<file path="config.mk">
export PLATFORM = asap7
export DESIGN_NAME = imem_arbiter
export DESIGN_NICKNAME = d
export VERILOG_FILES = /design/src/rtl/imem_arbiter.sv
export SDC_FILE = /design/constraint.sdc
export NUM_CORES = 1
export LEC_CHECK = 0
export BUFFER_PORTS_ARGS = -buffer_cell BUFx2_ASAP7_75t_R
export CAP_MARGIN = 20
export CORE_MARGIN = 2.5
export CORE_UTILIZATION = 33
export CORNER = BC
export CTS_CLUSTER_SIZE = 12
export DETAILED_ROUTE_END_ITERATION = 8
export PLACE_DENSITY = 0.64
export SYNTH_ARGS = -nofsm -noshare
export SYNTH_HDL_FRONTEND = slang
export SYNTH_SLANG_ARGS = --single-unit
export TNS_END_PERCENT = 100
</file>
<file path="constraint.sdc">
# times in ps, capacitances in fF
create_clock -name clk -period 500 [get_ports clk]
set_clock_uncertainty 15 [all_clocks]
set_input_delay 25 -clock clk [delete_from_list [all_inputs] [get_ports clk]]
set_output_delay 25 -clock clk [all_outputs]
set_load 2 [all_outputs]
</file>
<file path="src/rtl/imem_arbiter.sv">
// Two-port instruction memory arbiter: CPU fetch vs loader/debug.
// Combinational grant, registered read return, bounded-burst fairness.
module imem_arbiter #(
  parameter int AW        = 8,
  parameter int DW        = 32,
  parameter int MAX_BURST = 4
) (
  input  logic          clk,
  input  logic          reset,
  input  logic          f_req,
  input  logic [AW-1:0] f_addr,
  output logic          f_gnt,
  output logic          f_stall,
  output logic          f_rvalid,
  output logic [DW-1:0] f_rdata,
  input  logic          l_req,
  input  logic          l_we,
  input  logic [AW-1:0] l_addr,
  input  logic [DW-1:0] l_wdata,
  output logic          l_gnt,
  output logic          l_rvalid,
  output logic [DW-1:0] l_rdata,
  output logic [AW-1:0] mem_addr,
  output logic          mem_we,
  output logic [DW-1:0] mem_wdata,
  input  logic [DW-1:0] mem_rdata
);

  localparam int CW = $clog2(MAX_BURST + 1);
  localparam logic [CW-1:0] CMAX = CW'(MAX_BURST);

  typedef enum logic [1:0] {
    IDLE,
    FETCH,
    LOAD
  } owner_e;

  owner_e        owner_q, owner_d;
  logic [CW-1:0] cnt_q, cnt_d;
  logic          f_rvalid_q, f_rvalid_d;
  logic          l_rvalid_q, l_rvalid_d;
  logic [DW-1:0] f_rdata_q, f_rdata_d;
  logic [DW-1:0] l_rdata_q, l_rdata_d;
  logic          under_max;
  logic          l_rd_gnt;

  assign under_max = (cnt_q < CMAX);

  // Contention: stay with the owner until its burst is used up.
  always_comb begin
    f_gnt = 1'b0;
    l_gnt = 1'b0;
    unique case ({f_req, l_req})
      2'b11: begin
        unique case (owner_q)
          FETCH:   begin
            f_gnt = under_max;
            l_gnt = ~under_max;
          end
          LOAD:    begin
            l_gnt = under_max;
            f_gnt = ~under_max;
          end
          default: l_gnt = 1'b1;
        endcase
      end
      2'b10:   f_gnt = 1'b1;
      2'b01:   l_gnt = 1'b1;
      default: ;
    endcase
  end

  always_comb begin
    owner_d = IDLE;
    cnt_d   = '0;
    if (f_gnt) begin
      owner_d = FETCH;
      if (owner_q == FETCH)
        cnt_d = under_max ? cnt_q + CW'(1) : cnt_q;
      else
        cnt_d = CW'(1);
    end else if (l_gnt) begin
      owner_d = LOAD;
      if (owner_q == LOAD)
        cnt_d = under_max ? cnt_q + CW'(1) : cnt_q;
      else
        cnt_d = CW'(1);
    end
  end

  always_comb begin
    mem_addr  = '0;
    mem_wdata = '0;
    mem_we    = 1'b0;
    if (f_gnt) begin
      mem_addr = f_addr;
    end else if (l_gnt) begin
      mem_addr  = l_addr;
      mem_wdata = l_wdata;
      mem_we    = l_we;
    end
  end

  assign l_rd_gnt = l_gnt & ~l_we;

  always_comb begin
    f_rvalid_d = f_gnt;
    l_rvalid_d = l_rd_gnt;
    f_rdata_d  = f_gnt ? mem_rdata : f_rdata_q;
    l_rdata_d  = l_rd_gnt ? mem_rdata : l_rdata_q;
  end

  always_ff @(posedge clk or negedge reset) begin
    if (!reset) begin
      owner_q    <= IDLE;
      cnt_q      <= '0;
      f_rvalid_q <= 1'b0;
      l_rvalid_q <= 1'b0;
      f_rdata_q  <= '0;
      l_rdata_q  <= '0;
    end else begin
      owner_q    <= owner_d;
      cnt_q      <= cnt_d;
      f_rvalid_q <= f_rvalid_d;
      l_rvalid_q <= l_rvalid_d;
      f_rdata_q  <= f_rdata_d;
      l_rdata_q  <= l_rdata_d;
    end
  end

  assign f_stall  = f_req & ~f_gnt;
  assign f_rvalid = f_rvalid_q;
  assign f_rdata  = f_rdata_q;
  assign l_rvalid = l_rvalid_q;
  assign l_rdata  = l_rdata_q;

endmodule

</file>
==> impl_results.md <==
- Hold_ws: 1.39 ps
- Vias in the first global route: 4703
- Clock transition at path regs: 17 ps
- Unrepaired setup endpoints after global routing: no
- Avg Vias per Cell: 6.11
- Largest family of logic cells by synthesized area: simple AND/OR/NAND/NOR gates
- Post-route DRC: 0
- Post-synthesis xor/xnor area fraction: 0%
- Setup crit start kind: primary input
- Clock root buffer: BUFx4
- Post-CTS Setup Inserts: 0
- CP Buf/Inv Count: 4
- Crit path top cell by count: BUFx2
- Fillers: 864
- Status: completed
- Final Setup Violations: 0
- Simple-Gate Fraction of Synth Area: 20.3%
- Final setup TNS: 0 ps
- First-pass GRT wire length: 2.77 mm
- Largest net degree at the start of global routing: 71
- Final nets: 804
- Post-DP HPWL: 1.43 mm
- Final Hold Fails: 0
- Pwr/cell area: 7360 mW/mm^2
- # IOs: 195
- Worst-margin pin slew: 197 ps
- Post-Syn Area: 53.9 um^2
- Crit path DAT: 336 ps
- Pre-Repair DR Iteration Count: 3
- Compound-Gate Fraction of Synth Area: 18.6%
- DR vias: 4984
- Critical Path Max Stage Delay: 87 ps
- Sink Count: 70
- Crit Path Class: primary input to output pin
- Sequential element share of the synthesized area: 49.3%
- Starting Density: 34.2%
- YS warnings: 1
- Adder-Cell Fraction of Synth Area: 0%
- Max frequency: 2.66 GHz
- Die height: 17.8 um
- Hold Crit Class: primary input to flip-flop
- Slew Limit Fails: 0
- Die W: 17.8 um
- Worst skew pair latency: 47 ps
- Worst VDD drop: 0.00152 V
- Post-CTS sizing: 0
- Syn-to-layout area delta: 49.0%
- Tmin final: 376 ps
- Total gr overflow: 0
- Tot GR Track Use: 7.06%
- TritonCTS clock tree: built
- CTS H-tree lvls: 3
- Die area: 316 um^2
- Setup slack, reg-to-reg: 223 ps
- DR iter-0 viols: 123
- Routed wire per std cell: 2.33 um
- Top delay family on crit path: simple AND/OR/NAND/NOR gates
- Antenna fix cells: 0
- Avg Cell Area, Syn: 0.145 um^2
- Final ANT Viol Nets: 0
- Total CTS buffers: 9
- Total leakage power: 0.0384 uW
- Max Cap Viol: 0
- Share of cells above drive strength 1: 52.5%
- Most frequent cells in the layout: BUFx2, INVx1, DFFASRHQNx1, TIEHIx1, AND2x2
- Total Routed Length: 1.90 mm
- CP required: 460 ps
- Row count: 46
- Flops & latches, synth: 70
- Fin crit share: 75.2%
- Core area: 158 um^2
- Cells after synthesis: 372
- Port Buffers: 194
- Netlist cell types: 31
- CP max-delay cell: OR4x1
- Crit-path cells: BUFx2, BUFx3, INVx1, OR4x1, AND3x2, AO22x2, BUFx2
- Slew HR: 38.3%
- Longest Clk Path Bufs: 2
- Gp weighted congestion: 0.650
- Most common cell after layout, fill and taps aside: BUFx2
- Setup crit end kind: output pin
- Crit path max fanout: 43
layout make-up:
class	instances	area, um^2	area share, %
well taps	92	2.68	3.34
multi-input cells	199	20.9	26.1
repair buffers	296	21.9	27.2
clock inverters	4	0.321	0.400
clock buffers	12	1.56	1.94
flip-flops and latches	70	26.5	33.1
inverters	73	3.28	4.09
tie cells	70	3.06	3.82
sequential cells by signal, indices dropped and copies added (netlist names):
| name | count |
|---|---|
| owner_q | 2 |
| f_rdata | 32 |
| l_rdata | 32 |
| l_rvalid | 1 |
| cnt_q | 3 |
path summary, 6_finish.rpt:
kind | start | end | cells after the start
worst max-delay path | f_req | mem_addr[3] | 7
worst min-delay path | mem_rdata[22] | f_rdata[22] | 5
worst max register to register | cnt_q[2] | owner_q[1] | 3
worst min register to register | f_rdata[11] | f_rdata[11] | 1
max in group asynchronous | reset | l_rdata[23] | 5
min in group asynchronous | reset | l_rdata[9] | 5
worst register-to-register path, delay by kind of cell, from the launching register on:
family / cells / stage delay, ps
AND/OR/NAND/NOR: 3 / 175
flip-flops: 1 / 64
what timing repair did:
item,in CTS,in global routing
setup endpoints to repair,0,0
hold endpoints to repair,67,30
hold buffers,95,4
metal layers:
layer	routed length (um)	GRT usage, %	vias up	part of all wire (%)
M2	590	13.0	2572	31
M4	233	4.20	147	12
M1	-	-	1847	-
M3	890	13.5	418	47
M5	183	4.13	0	9.6
M7	0	0	-	0
M6	0	0	0	0
report_power, final:
| group | internal, uW | switching, uW |
|---|---|---|
| Sequential | 206 | 18.6 |
| Clock | 83.1 | 80.6 |
| Combinational | 98.6 | 103 |
| Total | 388 | 202 |
logic make-up after synthesis:
family,after synthesis
buf+inv,102
simple gates,118
flops,70
other cells,1
compound gates,81
stage by stage:
step	instance area, um^2	std cells	setup WS [ps]	total power [uW]	util [%]
after global placement	70.8	700	136	414	44.9
after detailed placement	70.8	700	129	415	44.9
final	80.2	816	124	591	50.9
after CTS	79.6	811	128	594	50.5
after global routing	80.2	816	107	612	50.9
after floorplan	56.9	441	297	339	-
synthesized netlist by cell type:
master / count / area share [%]
OA22x2: 1 / 0.27
AND3x1: 6 / 0.97
BUFx3: 9 / 1.5
OAI22x1: 31 / 8.4
AO22x2: 7 / 1.9
OR4x1: 4 / 0.76
AND4x1: 30 / 5.7
DFFASRHQNx1: 70 / 49
AO21x2: 10 / 1.9
OR3x1: 2 / 0.32
NOR3x1: 1 / 0.30
BUFx4f: 1 / 0.22
OAI21x1: 1 / 0.22
INVx4: 2 / 0.32
NAND2x1: 33 / 5.4
NOR2x1: 3 / 0.49
OR2x2: 1 / 0.16
OA31x2: 1 / 0.41
AND3x2: 1 / 0.19
OA21x2: 4 / 0.76
INVx1: 71 / 5.8
TIEHIx1: 1 / 0.081
AO21x1: 19 / 3.1
BUFx12f: 1 / 0.49
BUFx2: 10 / 1.4
OR3x2: 1 / 0.19
AO22x1: 2 / 0.49
AND2x2: 36 / 5.8
BUFx6f: 8 / 2.2
AOI211x1: 1 / 0.32
OA211x2: 4 / 0.87
Note: power is estimated with default switching activity, not from simulation.
